===== config.mk =====
export PLATFORM = ihp-sg13g2
export DESIGN_NAME = spmv_csr_engine
export DESIGN_NICKNAME = d
export VERILOG_FILES = /design/src/rtl/spmv_csr_engine.sv
export SDC_FILE = /design/constraint.sdc
export NUM_CORES = 1
export LEC_CHECK = 0
export ABC_AREA = 1
export CAP_MARGIN = 20
export CORE_ASPECT_RATIO = 2
export CORE_MARGIN = 24
export CORE_UTILIZATION = 29
export DETAILED_ROUTE_END_ITERATION = 8
export DONT_BUFFER_PORTS = 1
export HOLD_SLACK_MARGIN = 0.1
export PLACE_DENSITY = 0.48
export SYNTH_ARGS = -nofsm -noshare
export SYNTH_HDL_FRONTEND = slang
export SYNTH_SLANG_ARGS = --single-unit
export TNS_END_PERCENT = 50

===== constraint.sdc =====
create_clock -name i_clk -period 5.7 [get_ports i_clk]
set_input_delay 0.285 -clock i_clk [delete_from_list [all_inputs] [get_ports i_clk]]
set_output_delay 0.285 -clock i_clk [all_outputs]
set_load 0.005 [all_outputs]

===== src/rtl/spmv_csr_engine.sv =====
// CSR sparse matrix x dense vector engine: streams one signed dot product per row.
// Define SPMV_SAT_EN to make accumulation saturate instead of wrapping.
module spmv_csr_engine #(
  parameter int DATA_W = 16,
  parameter int ACC_W  = 40,
  parameter int ROW_W  = 8,
  parameter int PTR_W  = 10,
  parameter int COL_W  = 8
) (
  input  logic              i_clk,
  input  logic              i_rstn,
  input  logic              i_start,
  input  logic [ROW_W-1:0]  i_n_rows,
  output logic [ROW_W-1:0]  o_ptr_addr,
  input  logic [PTR_W-1:0]  i_ptr_data,
  output logic [PTR_W-1:0]  o_nz_addr,
  input  logic [COL_W-1:0]  i_col_idx,
  input  logic [DATA_W-1:0] i_val,
  output logic [COL_W-1:0]  o_x_addr,
  input  logic [DATA_W-1:0] i_x_data,
  output logic              o_y_valid,
  output logic [ROW_W-1:0]  o_y_row,
  output logic [ACC_W-1:0]  o_y_data,
  output logic              o_y_sat,
  output logic              o_busy,
  output logic              o_done,
  output logic              o_err,
  output logic [2:0]        o_dbg_state
);

  // Output handshake: o_y_valid is a one-cycle strobe with no back-pressure;
  // o_y_row/o_y_data are valid while it is high and hold until the next strobe.
  typedef enum logic [2:0] {
    S_IDLE  = 3'd0,
    S_LOADP = 3'd1,
    S_LOADE = 3'd2,
    S_FETCH = 3'd3,
    S_MAC   = 3'd4,
    S_WRITE = 3'd5,
    S_DONE  = 3'd6
  } state_t;

  state_t            state_q, state_d;
  logic [ROW_W-1:0]  n_q, n_d;
  logic [ROW_W-1:0]  r_q, r_d;
  logic [PTR_W-1:0]  k_q, k_d;
  logic [PTR_W-1:0]  end_q, end_d;
  logic [ACC_W-1:0]  acc_q, acc_d;
  logic [DATA_W-1:0] val_q, val_d;
  logic [ROW_W-1:0]  ptr_addr_q, ptr_addr_d;
  logic [PTR_W-1:0]  nz_addr_q, nz_addr_d;
  logic [COL_W-1:0]  x_addr_q, x_addr_d;
  logic [ROW_W-1:0]  y_row_q, y_row_d;
  logic [ACC_W-1:0]  y_data_q, y_data_d;
  logic              err_q, err_d;

  logic signed [2*DATA_W-1:0] prod;
  logic [ACC_W-1:0]           prod_ext;
  logic [ACC_W-1:0]           mac_res;
  logic [PTR_W-1:0]           k_inc;
  logic [ROW_W-1:0]           r_inc;

  assign prod     = $signed(val_q) * $signed(i_x_data);
  assign prod_ext = ACC_W'(prod);
  assign k_inc    = k_q + PTR_W'(1);
  assign r_inc    = r_q + ROW_W'(1);

`ifdef SPMV_SAT_EN
  localparam logic [ACC_W-1:0] ACC_MAX = {1'b0, {(ACC_W-1){1'b1}}};
  localparam logic [ACC_W-1:0] ACC_MIN = {1'b1, {(ACC_W-1){1'b0}}};
  logic [ACC_W:0] sum_wide;
  logic           mac_clip;
  logic           rowsat_q, rowsat_d;

  // One extra bit exposes signed overflow as a mismatch of the top two bits.
  assign sum_wide = {acc_q[ACC_W-1], acc_q} + {prod_ext[ACC_W-1], prod_ext};
  assign mac_clip = sum_wide[ACC_W] ^ sum_wide[ACC_W-1];
  assign mac_res  = mac_clip ? (sum_wide[ACC_W] ? ACC_MIN : ACC_MAX) : sum_wide[ACC_W-1:0];
  assign o_y_sat  = (state_q == S_WRITE) && rowsat_q;
`else
  assign mac_res  = acc_q + prod_ext;
  assign o_y_sat  = 1'b0;
`endif

  always_comb begin
    state_d    = state_q;
    n_d        = n_q;
    r_d        = r_q;
    k_d        = k_q;
    end_d      = end_q;
    acc_d      = acc_q;
    val_d      = val_q;
    ptr_addr_d = ptr_addr_q;
    nz_addr_d  = nz_addr_q;
    x_addr_d   = x_addr_q;
    y_row_d    = y_row_q;
    y_data_d   = y_data_q;
    err_d      = err_q;
`ifdef SPMV_SAT_EN
    rowsat_d   = rowsat_q;
`endif
    case (state_q)
      S_IDLE: begin
        if (i_start) begin
          n_d   = i_n_rows;
          err_d = 1'b0;
          r_d   = '0;
          if (i_n_rows == '0) begin
            state_d = S_DONE;
          end else begin
            ptr_addr_d = '0;
            state_d    = S_LOADP;
          end
        end
      end
      S_LOADP: begin
        k_d        = i_ptr_data;
        ptr_addr_d = r_inc;
        state_d    = S_LOADE;
      end
      S_LOADE: begin
        end_d = i_ptr_data;
        if (i_ptr_data < k_q) begin
          err_d   = 1'b1;
          state_d = S_DONE;
        end else if (i_ptr_data == k_q) begin
          y_row_d  = r_q;
          y_data_d = acc_q;
          state_d  = S_WRITE;
        end else begin
          nz_addr_d = k_q;
          state_d   = S_FETCH;
        end
      end
      S_FETCH: begin
        val_d    = i_val;
        x_addr_d = i_col_idx;
        state_d  = S_MAC;
      end
      S_MAC: begin
        acc_d = mac_res;
        k_d   = k_inc;
`ifdef SPMV_SAT_EN
        rowsat_d = rowsat_q | mac_clip;
`endif
        if (k_inc == end_q) begin
          y_row_d  = r_q;
          y_data_d = mac_res;
          state_d  = S_WRITE;
        end else begin
          nz_addr_d = k_inc;
          state_d   = S_FETCH;
        end
      end
      S_WRITE: begin
        acc_d = '0;
`ifdef SPMV_SAT_EN
        rowsat_d = 1'b0;
`endif
        if (r_inc == n_q) begin
          state_d = S_DONE;
        end else begin
          // k already equals this row's end, so only ptr[r+2] is needed next.
          r_d        = r_inc;
          ptr_addr_d = r_q + ROW_W'(2);
          state_d    = S_LOADE;
        end
      end
      S_DONE:  state_d = S_IDLE;
      default: state_d = S_IDLE;
    endcase
  end

  always_ff @(posedge i_clk or negedge i_rstn) begin
    if (!i_rstn) begin
      state_q    <= S_IDLE;
      n_q        <= '0;
      r_q        <= '0;
      k_q        <= '0;
      end_q      <= '0;
      acc_q      <= '0;
      val_q      <= '0;
      ptr_addr_q <= '0;
      nz_addr_q  <= '0;
      x_addr_q   <= '0;
      y_row_q    <= '0;
      y_data_q   <= '0;
      err_q      <= 1'b0;
`ifdef SPMV_SAT_EN
      rowsat_q   <= 1'b0;
`endif
    end else begin
      state_q    <= state_d;
      n_q        <= n_d;
      r_q        <= r_d;
      k_q        <= k_d;
      end_q      <= end_d;
      acc_q      <= acc_d;
      val_q      <= val_d;
      ptr_addr_q <= ptr_addr_d;
      nz_addr_q  <= nz_addr_d;
      x_addr_q   <= x_addr_d;
      y_row_q    <= y_row_d;
      y_data_q   <= y_data_d;
      err_q      <= err_d;
`ifdef SPMV_SAT_EN
      rowsat_q   <= rowsat_d;
`endif
    end
  end

  assign o_ptr_addr  = ptr_addr_q;
  assign o_nz_addr   = nz_addr_q;
  assign o_x_addr    = x_addr_q;
  assign o_y_valid   = (state_q == S_WRITE);
  assign o_y_row     = y_row_q;
  assign o_y_data    = y_data_q;
  assign o_busy      = (state_q != S_IDLE);
  assign o_done      = (state_q == S_DONE);
  assign o_err       = err_q;
  assign o_dbg_state = state_q;

endmodule


; ---- After elaboration in Yosys (flattened, before gate mapping)
; Cells that the tools add are included.
[totals]
output_inout_bits = 82
in_bits = 61
ff_bits = 170
[op_classes]
n_mul = 1
muxes = 31
magnitude_cmp = 1
n_reduce_logical = 15
addsub = 4
n_eq_ne = 18
[ops]
columns = operator, n
row1 = 40-bit one-hot mux with 2 select lines, 2
row2 = 40-bit 2-to-1 mux, 3
row3 = 8-bit 2-to-1 mux, 8
row4 = 40-bit adder, 1
row5 = 10-bit one-hot mux with 2 select lines, 2
row6 = 16-bit by 16-bit multiplier with 32-bit output, 1
row7 = 8-bit one-hot mux with 2 select lines, 2
row8 = 10-bit 2-to-1 mux, 3
row9 = 8-bit one-hot mux with 3 select lines, 1
row10 = 10-bit == test, 2
row11 = 3-bit 2-to-1 mux, 6
row12 = "2-bit inequality test, second input constant", 9
row13 = 3-bit one-hot mux with 6 select lines, 1
row14 = 4-bit AND reduction, 3
row15 = "10-bit by 1-bit adder with 10-bit output, second input constant", 1
row16 = 10-bit < comparator, 1
row17 = 2-bit nonzero test, 5
row18 = "3-bit == test, second input constant", 3
row19 = "8-bit by 1-bit adder with 8-bit output, second input constant", 1
row20 = "8-bit by 2-bit adder with 8-bit output, second input constant", 1
row21 = 8-bit == test, 1
row22 = 8-bit logical NOT, 1
row23 = "3-bit by 2-bit == test with 1-bit output, second input constant", 2
row24 = 3-bit AND reduction, 2
row25 = other kinds (6), 8

; ---- Logic depth before layout (Yosys ltp)
; Gate-level depths: netlist of run 1.
[depth]
ltp_word = 4
depth_mapped = 66
depth_no_buf = 65

; ---- Worst setup path before layout of run 1
; No wires, ideal clock.
[synth_path]
path_type = input -> register
from = input i_x_data[14]
to = register y_data_q[39] (netlist: o_y_data[39])
slack_ps = 1221
t_arrival_ps = 4356
path_stages = 48
n_path_buf = 3
cell_sequence = buf_2 nand2_1 xor2_1 xor2_1 xnor2_1 xnor2_1 xor2_1 xor2_1 xor2_1 xor2_1 xor2_1 xor2_1 xor2_1 xnor2_1 xor2_1 nand3_1 buf_4 nand2_2 [... 12 more ...] nor2b_1 nor2b_2 nand2_2 nand2_2 nand3_1 nand2_1 buf_4 xnor2_1 nand4_1 nand2_2 nand3_1 nand2_2 nand3_1 nand2_2 nand3_1 nand3_1 nand3_1 a21oi_1
[synth_via]
elab_chain_len = 4
[synth_lines]
columns = element, line_no
row1 = start: declaration, 20  ; input logic [DATA_W-1:0] i_x_data,
row2 = 16-bit by 16-bit multiplier with 32-bit output, 63  ; assign prod = $signed(val_q) * $signed(i_x_data);
row3 = 40-bit adder, 81  ; assign mac_res = acc_q + prod_ext;
row4 = 40-bit 2-to-1 mux, 146  ; if (k_inc == end_q) begin
row5 = 40-bit one-hot mux with 2 select lines, 102  ; case (state_q)
row6 = end signal: assignment, 204  ; y_data_q <= y_data_d;
row7 = end: declaration, 54  ; logic [ACC_W-1:0] y_data_q, y_data_d;
; Every way passes these cells. The select of a mux whose other input is x is not followed.
; A chain may end at the register's enable or synchronous reset.

; ---- Worst setup path in the final report of run 1
[layout_path]
from = register val_q[1]
to = register y_data_q[39] (netlist: o_y_data[39])
[layout_via]
elab_chain_len = 4
[layout_lines]
columns = element, line_no
row1 = start: declaration, 49  ; logic [DATA_W-1:0] val_q, val_d;
row2 = start signal: assignment, 199  ; val_q <= val_d;
row3 = 16-bit by 16-bit multiplier with 32-bit output, 63
row4 = 40-bit adder, 81
row5 = 40-bit 2-to-1 mux, 146
row6 = 40-bit one-hot mux with 2 select lines, 102
; Every way passes these cells. The select of a mux whose other input is x is not followed.

==> summary.txt, run 1 <==
Syn Area/Cell = 11.8 um^2
Post-route ant nets = 0
Max Cap Viol = 0
Vias = 19.4k
Seq/Total Area, Yosys = 22.0%
Largest net degree at the start of global routing = 171
Critical path class = flop to flop
Slew Viols, Final = 0
Global-route wire length before repair = 131 mm
GR Overflow Total = 0
GP Congestion = 0.521
Area Overhead vs Synth = 6.39%
DP Area = 0.0368 mm^2
FF-to-FF Start = val_q[1]
Initial Util = 29.3%
H-tree Lvls = 5
DRT Pass-1 Iters = 5
CP max stage cell = dfrbpq_1
DRT iter0 DRCs = 1,019
Reg2Reg Depth = 47
Wl on Metal2 = 54.0 mm
HPWL Detailed = 72.1 mm
Tmin final = 5.22 ns
Critical Path RT = 5.88 ns
Num CTS Buffers = 49
Row count = 134
Hold WC Path Type = input port to asynchronous set/reset pin
Slew @ Worst Pin = 0.547 ns
Fmax = 192 MHz
Diodes inserted = 0
Vias per cell = 5.81
CP max stage delay = 0.22 ns
Die H = 559 um
Crit. End Element = flop
Post-DR wirelength/cell = 26.3 um
Setup violations, final = 0
Worst R2R End = o_y_data[39]
Clock sink total = 170
Clk Latency, worst-skew pair = 0.32 ns
Synth Flop Type = dfrbpq_1
Mux contribution to synthesized area = 2.01%
Rel. slew slack = 78.2%
Count of final hold-check violations = 0
Worst-path clk slew = 0.02 ns
Skew final = 0.0255 ns
Clock root cell = buf_16
Synth cell types = 33
Compound-gate portion of the synthesized area = 14.4%
Most common cell on crit path = nand2_2
Largest family of logic cells by synthesized area = simple AND/OR/NAND/NOR gates
Startpoint Class = flop
WHS = 0.0959 ns
Simple-gate portion of the synthesized area = 30.0%
Overall Global Routing Usage = 6.69%
Syn Inst Count = 3,222
Status = finished, violations left
Synth warn = 1
TritonCTS clock tree = done
XOR/XNOR share of the synthesized area = 20.9%
Tapcells = 0
Period utilization = 91.5%
Layout cell share with drive strength beyond 1 = 8.82%
Max-fanout violation count = 1
Max Fanout on Critical Path = 8
Number of global-route vias before repair = 18.3k
IO Count = 143
Violated checks = fanout limit
Metal3 wire len = 29.9 mm
Core Region = 0.129 mm^2
R2r setup slk = 0.48 ns
Syn Nets = 3,283
IO buf count = 0
Remaining DRCs = 0
Seq cells post-synth = 170
Top routing layer in use = Metal4
Final instance area = 0.0403 mm^2
Crit path arrival time = 5.39 ns
Final Net Count = 3,385
Antenna violations before repair = 0
Metal4 Wirelength = 3.67 mm
Syn Std Cell Area = 0.0379 mm^2
Clock Path Buffers = 3
Die width = 304 um
Routed WL = 87.5 mm
Die area = 0.170 mm^2
-- layout make-up --
type / count / area (um^2)
Inverter: 394 / 2200
Timing Repair Buffer: 194 / 1960
Clock inverter: 10 / 54.4
Fill cell: 8953 / 89000
Tie cell: 1 / 7.26
Clock buffer: 49 / 2220
Multi-Input combinational cell: 2514 / 25600
Sequential cell: 170 / 8340
-- flip-flops by register name, indices dropped and copies added (netlist names), 10 cells and up --
name,flops
acc_q,40
o_y_data,40
val_q,16
k_q,10
end_q,10
o_nz_addr,10
-- metrics by stage --
stage / util, % / worst slack [ns] / TNS [ns] / instances
after floorplan: - / 1.22 / 0 / 3222
after global placement: 28.5 / 0.282 / 0 / 3180
after detailed placement: 28.5 / 0.185 / 0 / 3180
after CTS: 30.7 / 0.194 / 0 / 3277
after global routing: 31.2 / -0.0228 / -0.0570 / 3332
final: 31.2 / 0.482 / 0 / 3332
-- worst max path at each step --
stage	from	to	slack (ns)	cells after the start
after floorplan	i_x_data[14]	o_y_data[39]	1.22	48
after global placement	val_q[1]	o_y_data[39]	0.28	50
after detailed placement	val_q[2]	o_y_data[39]	0.18	49
after CTS	val_q[2]	o_y_data[39]	0.19	49
after global routing	val_q[1]	o_y_data[38]	-0.02	55
final	val_q[1]	o_y_data[39]	0.48	47
-- cells in the mapped netlist, types with 9 or more instances --
library cell	number	area [um^2]
nand2b_1	83	753
nand3b_1	9	114
nand2_1	524	3800
nand2_2	153	1670
inv_1	370	2010
buf_2	22	200
dfrbpq_1	170	8330
a22oi_1	61	662
xor2_1	241	3500
mux2_1	42	762
nor2_2	13	142
nor3_1	20	181
inv_2	22	160
o21ai_1	180	1630
a21o_1	71	902
nor2b_1	53	481
a21oi_1	239	2170
buf_4	11	160
nand3_1	160	1450
buf_1	81	588
and2_1	69	626
nor2_1	260	1890
buf_8	19	448
buf_16	10	454
xnor2_1	305	4430
-- repair_timing --
| item | in CTS | in global routing |
|---|---|---|
| hold endpoints to repair | 42 | 1 |
| setup endpoints to repair | 0 | 14 |
| setup buffers | 0 | 54 |
| hold buffers | 38 | 1 |
| gates resized for setup | 0 | 38 |
-- cell families after synthesis --
kind of cell    count (synthesis)
compound gates                558
xor+xnor                      546
buf+inv                       537
flops                         170
mux                            42
other cells                     1
simple gates                 1368
-- worst max-delay path, delay by kind of cell, from the launching register on --
| family | cells | cell delay (ns) |
|---|---|---|
| flip-flops | 1 | 0.22 |
| XOR/XNOR | 15 | 2.43 |
| AO/OA/AOI/OAI | 1 | 0.08 |
| buffers and inverters | 3 | 0.35 |
| AND/OR/NAND/NOR | 28 | 2.01 |
-- cells in the final DEF (no fill, tap or decap), types with 2 or more instances in the layout --
master | netlist | final
nand2_1 | 524 | 521
inv_1 | 370 | 380
xnor2_1 | 305 | 305
nor2_1 | 260 | 260
xor2_1 | 241 | 241
a21oi_1 | 239 | 238
o21ai_1 | 180 | 180
dfrbpq_1 | 170 | 164
nand3_1 | 160 | 160
nand2_2 | 153 | 156
buf_1 | 81 | 128
nand2b_1 | 83 | 81
a21o_1 | 71 | 71
and2_1 | 69 | 69
a22oi_1 | 61 | 61
nor2b_1 | 53 | 53
buf_16 | 10 | 49
mux2_1 | 42 | 42
dlygate4sd3_1 | 0 | 39
inv_2 | 22 | 22
nor3_1 | 20 | 20
nor2_2 | 13 | 13
buf_4 | 11 | 11
buf_2 | 22 | 10
nand3b_1 | 9 | 9
a21oi_2 | 7 | 8
nand2b_2 | 5 | 7
nand4_1 | 6 | 6
buf_8 | 19 | 6
dfrbpq_2 | 0 | 6
or2_1 | 5 | 5
nor4_1 | 4 | 4
nor2b_2 | 4 | 4
inv_4 | 2 | 2
-- layer usage --
metal,global-route usage (%),vias up
Metal3,8.33,419
Metal2,19.5,8503
Metal5,0,-
Metal1,-,10400
Metal4,0.152,0
Power of run 1 is not shown: default switching activity piles up to over one toggle a cycle in this logic, so the estimate is an artifact.
==> run 2, diff against run 1 <==
--- a/config.mk
+++ b/config.mk
@@ -6,7 +6,7 @@
 export NUM_CORES = 1
 export LEC_CHECK = 0
 export ABC_AREA = 1
-export CAP_MARGIN = 20
+export CAP_MARGIN = 10
 export CORE_ASPECT_RATIO = 2
 export CORE_MARGIN = 24
 export CORE_UTILIZATION = 29
==> constraint.sdc (replaced) <==
create_clock -name i_clk -period 5.2 [get_ports i_clk]
set_input_delay 0.26 -clock i_clk [delete_from_list [all_inputs] [get_ports i_clk]]
set_output_delay 0.26 -clock i_clk [all_outputs]
set_load 0.005 [all_outputs]
==> summary.txt, run 2 (synthesis gave the netlist of run 1 again) <==
Status = finished, violations left (unchanged)
Violated checks = fanout limit (unchanged)
Global-route wire length before repair = 131 mm (about the same)
WHS = 0.0742 ns (was 0.0959 ns)
Final Net Count = 3,489 (was 3,385)
Max Cap Viol = 0 (unchanged)
Tmin final = 5.14 ns (was 5.22 ns)
Rel. slew slack = 74.4% (was 78.2%)
Metal4 Wirelength = 3.54 mm (was 3.67 mm)
Setup violations, final = 0 (unchanged)
Largest net degree at the start of global routing = 171 (unchanged)
TritonCTS clock tree = done (unchanged)
Number of global-route vias before repair = 18.5k (was 18.3k)
# fillers = 8,940 (was 8,953)
Slew Viols, Final = 0 (unchanged)
Die width = 304 um (unchanged)
DRT Pass-1 Iters = 4 (was 5)
Clock Path Buffers = 3 (unchanged)
Num CTS Buffers = 49 (unchanged)
DP Area = 0.0371 mm^2 (was 0.0368 mm^2)
Crit path arrival time = 5.32 ns (was 5.39 ns)
Reg2Reg Depth = 45 (was 47)
Most common cell after layout, fill and taps aside = nand2_1 (unchanged)
Critical Path RT = 5.39 ns (was 5.88 ns)
GR Overflow Total = 0 (unchanged)
Die area = 0.170 mm^2 (unchanged)
Post-route ant nets = 0 (unchanged)
CP max stage cell = dfrbpq_2 (was dfrbpq_1)
Overall Global Routing Usage = 6.71% (was 6.69%)
Row count = 134 (unchanged)
Routed WL = 87.9 mm (was 87.5 mm)
Final WS setup = 0.0648 ns (was 0.482 ns)
Antenna violations before repair = 0 (unchanged)
Clock sink total = 170 (unchanged)
Slew @ Worst Pin = 0.642 ns (was 0.547 ns)
R2r setup slk = 0.06 ns (was 0.48 ns)
Final instance area = 0.0413 mm^2 (was 0.0403 mm^2)
Initial Util = 29.3% (unchanged)
H-tree Lvls = 5 (unchanged)
Tapcells = 0 (unchanged)
HPWL Detailed = 72.3 mm (was 72.1 mm)
Metal3 wire len = 29.9 mm (about the same)
Core Region = 0.129 mm^2 (unchanged)
Crit. End Element = flop (unchanged)
Vias = 19.7k (was 19.4k)
Die H = 559 um (unchanged)
Vias per cell = 5.74 (was 5.81)
Clk Latency, worst-skew pair = 0.32 ns (about the same)
CP max stage delay = 0.24 ns (was 0.22 ns)
Wl on Metal2 = 54.5 mm (was 54.0 mm)
Commonest cells after routing, fill and taps aside = 505 x nand2_1, 379 x inv_1, 305 x xnor2_1 (was 521 x nand2_1, 380 x inv_1, 305 x xnor2_1)
Hold WC Path Type = input port to asynchronous set/reset pin (unchanged)
Fmax = 195 MHz (was 192 MHz)
Worst-path clk slew = 0.03 ns (was 0.02 ns)
DRT iter0 DRCs = 957 (was 1,019)
Critical path class = flop to flop (unchanged)
Layout cell share with drive strength beyond 1 = 9.75% (was 8.82%)
Placement Setup Slack = -0.113 ns (was 0.185 ns)
Max-fanout violation count = 1 (unchanged)
Max Fanout on Critical Path = 6 (was 8)
IO buf count = 0 (unchanged)
Period utilization = 98.8% (was 91.5%)
Count of final hold-check violations = 0 (unchanged)
Diodes inserted = 0 (unchanged)
Post-DR wirelength/cell = 25.6 um (was 26.3 um)
IO Count = 143 (unchanged)
Worst R2R End = o_y_data[28] (was o_y_data[39])
Startpoint Class = flop (unchanged)
Most common cell on crit path = buf_1 (was nand2_2)
Unrepaired setup endpoints after global routing = true
Area Overhead vs Synth = 8.87% (was 6.39%)
Clock root cell = buf_16 (unchanged)
Remaining DRCs = 0 (unchanged)
GP Congestion = 0.521 (about the same)
Skew final = 0.0301 ns (was 0.0255 ns)
FF-to-FF Start = val_q[1] (unchanged)
-- run 2: worst max path at each step --
| stage | start | endpoint | slack [ns] | cells after the start |
|---|---|---|---|---|
| 6_report | val_q[1] | o_y_data[28] | 0.06 | 45 |
| 5_1_grt | val_q[1] | acc_q[38] | -0.36 | 55 |
| 4_1_cts | val_q[2] | acc_q[38] | 0.01 | 45 |
| 3_5_place_dp | val_q[2] | o_y_data[39] | -0.11 | 48 |
| 3_3_place_gp | val_q[3] | o_y_data[38] | 0.11 | 45 |
| 2_1_floorplan | val_q[1] | o_y_data[39] | 0.73 | 49 |
-- run 2: routing by layer --
metal	track usage, %	vias up	share of wire, %
Metal4	0.0999	0	4.0
Metal5	0	-	0
Metal1	-	10700	-
Metal3	8.36	431	34
Metal2	19.6	8619	62
-- run 2: critical path: cells and delay by family, from the launching register on --
| family | cells | cell delay, ns |
|---|---|---|
| XOR/XNOR | 15 | 2.47 |
| AO/OA/AOI/OAI | 1 | 0.09 |
| flip-flops | 1 | 0.24 |
| AND/OR/NAND/NOR | 16 | 1.21 |
| buffers and inverters | 13 | 1.00 |
-- run 2: repair_timing --
item | 4_1_cts | 5_1_grt
endpoints found under the hold margin | 50 | 0
endpoints found under the setup margin | 6 | 16
gates resized for setup | 1 | 55
setup buffers | 0 | 126
pin swaps | 0 | 112
gates cloned | 0 | 0
hold buffers | 43 | 0
-- run 2: area by class of cell --
type,count,area (um^2),share of cell area (%)
Clock buffer,49,2220,5.38
Clock inverter,10,54.4,0.132
Inverter,394,2200,5.32
Multi-Input combinational cell,2514,25700,62.2
Sequential cell,170,8340,20.2
Tie cell,1,7.26,0.0176
Timing Repair Buffer,298,2770,6.72
-- run 2: per-stage QoR --
step	instances	setup TNS, ns	utilization, %
detailed placement	3208	-0.537	28.7
global route	3436	-4.18	31.9
floorplan	3222	0	-
global placement	3207	0	28.7
finish	3436	0	31.9
CTS	3310	0	31.0
Power of run 2 is left out for the same reason.
==> run 3, diff against run 2 <==
==> constraint.sdc (replaced) <==
create_clock -name i_clk -period 5.75 [get_ports i_clk]
set_input_delay 0.2875 -clock i_clk [delete_from_list [all_inputs] [get_ports i_clk]]
set_output_delay 0.2875 -clock i_clk [all_outputs]
set_load 0.005 [all_outputs]
==> summary.txt, run 3 (synthesis gave the netlist of run 1 again) <==
Setup violations, final = 0 (unchanged)
Vias = 19.3k (was 19.7k)
Skew final = 0.0275 ns (was 0.0301 ns)
Global-route wire length before repair = 130 mm (was 131 mm)
FF-to-FF Start = val_q[6] (was val_q[1])
Wl on Metal2 = 54.5 mm (about the same)
Metal3 wire len = 29.6 mm (was 29.9 mm)
Violated checks = fanout limit (unchanged)
Final Net Count = 3,357 (was 3,489)
Worst path depth = 45 (unchanged)
GP Congestion = 0.523 (was 0.521)
Antenna violations before repair = 0 (unchanged)
TritonCTS clock tree = done (unchanged)
Clock sink total = 170 (unchanged)
Multi-input logic area = 0.0256 mm^2 (was 0.0257 mm^2)
Worst-path clk slew = 0.02 ns (was 0.03 ns)
Clock root cell = buf_16 (unchanged)
Crit. End Element = flop (unchanged)
Core Region = 0.129 mm^2 (unchanged)
Rel. slew slack = 83.8% (was 74.4%)
Slew Viols, Final = 0 (unchanged)
Fmax = 192 MHz (was 195 MHz)
Vias per cell = 5.83 (was 5.74)
Post-route ant nets = 0 (unchanged)
Count of final hold-check violations = 0 (unchanged)
Max Cap Viol = 0 (unchanged)
IO Count = 143 (unchanged)
H-tree Lvls = 5 (unchanged)
Area Overhead vs Synth = 5.50% (was 8.87%)
Metal4 Wirelength = 2.87 mm (was 3.54 mm)
Layout cell share with drive strength beyond 1 = 8.57% (was 9.75%)
GR Overflow Total = 0 (unchanged)
Clk Latency, worst-skew pair = 0.32 ns (about the same)
DRT iter0 DRCs = 1,010 (was 957)
Slew @ Worst Pin = 0.407 ns (was 0.642 ns)
Crit path max-delay family = simple AND/OR/NAND/NOR gates (was XOR/XNOR gates)
Worst Path Buf+Inv = 4 (was 13)
Worst Setup SP = val_q[6] (was val_q[1])
DRT Pass-1 Iters = 5 (was 4)
Startpoint Class = flop (unchanged)
Crit path arrival time = 5.41 ns (was 5.32 ns)
Area occupied by registers = 0.00834 mm^2 (about the same)
Tapcells = 0 (unchanged)
Most common cell after layout, fill and taps aside = nand2_1 (unchanged)
Reg2Reg Depth = 45 (unchanged)
Diodes inserted = 0 (unchanged)
Routed WL = 87.0 mm (was 87.9 mm)
Worst Setup EP = o_y_data[39] (was o_y_data[28])
Critical path class = flop to flop (unchanged)
Largest net degree at the start of global routing = 171 (unchanged)
Worst R2R End = o_y_data[39] (was o_y_data[28])
Num CTS Buffers = 49 (unchanged)
Post-DR wirelength/cell = 26.3 um (was 25.6 um)
Number of global-route vias before repair = 18.4k (was 18.5k)
Top routing layer in use = Metal4 (unchanged)
Setup tns final = 0 ns (unchanged)
Most common cell on crit path = nand2_2 (was buf_1)
Die H = 559 um (unchanged)
CP max stage delay = 0.28 ns (was 0.24 ns)
Commonest cells after routing, fill and taps aside = 522 x nand2_1, 380 x inv_1, 305 x xnor2_1 (was 505 x nand2_1, 379 x inv_1, 305 x xnor2_1)
R2r setup slk = 0.53 ns (was 0.06 ns)
Period utilization = 90.8% (was 98.8%)
Die width = 304 um (unchanged)
Clock Path Buffers = 3 (unchanged)
Status = finished, violations left (unchanged)
Max Fanout on Critical Path = 8 (was 6)
# fillers = 8,947 (was 8,940)
IO buf count = 0 (unchanged)
Overall Global Routing Usage = 6.65% (was 6.71%)
Max-fanout violation count = 1 (unchanged)
Tmin final = 5.22 ns (was 5.14 ns)
Hold WC Path Type = input port to asynchronous set/reset pin (unchanged)
HPWL Detailed = 72.7 mm (was 72.3 mm)
Row count = 134 (unchanged)
Remaining DRCs = 0 (unchanged)
Critical Path RT = 5.94 ns (was 5.39 ns)
Initial Util = 29.3% (unchanged)
Die area = 0.170 mm^2 (unchanged)
CP max stage cell = xor2_1 (was dfrbpq_2)
run 3: cell count changes in the layout (fill, tap and decap cells not counted), sizes merged:
cell and delta:
buf -129, dlygate4sd3 -3
run 3: cell type report:
cell class              count  share of cell area [%]
inverters                 394                    5.49
multi-input cells        2514                    63.9
tie cells                   1                  0.0181
clock inverters            10                   0.136
flip-flops and latches    170                    20.8
clock buffers              49                    5.56
repair buffers            166                    4.08
run 3: worst min path at each step:
stage                   from          end  slack [ns]  cells after the start
6_report              i_rstn  o_x_addr[7]        0.10                      0
5_1_grt        i_ptr_data[4]       k_q[4]        0.11                      2
3_3_place_gp          r_q[3]       r_q[3]        0.28                      2
2_1_floorplan         r_q[3]       r_q[3]        0.27                      2
3_5_place_dp          r_q[4]       r_q[4]        0.28                      2
4_1_cts               i_rstn  o_x_addr[7]        0.10                      0
run 3: what timing repair did:
item                                    CTS  global route
endpoints found under the setup margin    0            14
hold buffers                             40             0
setup buffers                             0            23
hold endpoints to repair                 48             0
resized for setup                         0            17
run 3: per-layer routing:
layer	vias to the layer above	global-route usage, %
Metal1	10400	-
Metal2	8482	19.5
Metal3	377	8.21
Metal4	0	0.0824
Metal5	-	0
run 3: stage by stage:
| stage | std cells | util, % | instance area [um^2] | worst slack (ns) | hold slack [ns] |
|---|---|---|---|---|---|
| floorplan | 3222 | - | 37900 | 1.27 | 0.268 |
| global placement | 3182 | 28.5 | 36800 | 0.401 | 0.282 |
| detailed placement | 3182 | 28.5 | 36800 | 0.323 | 0.285 |
| CTS | 3281 | 30.7 | 39800 | 0.252 | 0.101 |
| global route | 3304 | 30.9 | 40000 | -0.0147 | 0.109 |
| finish | 3304 | 30.9 | 40000 | 0.530 | 0.104 |
Power of run 3 is left out for the same reason.
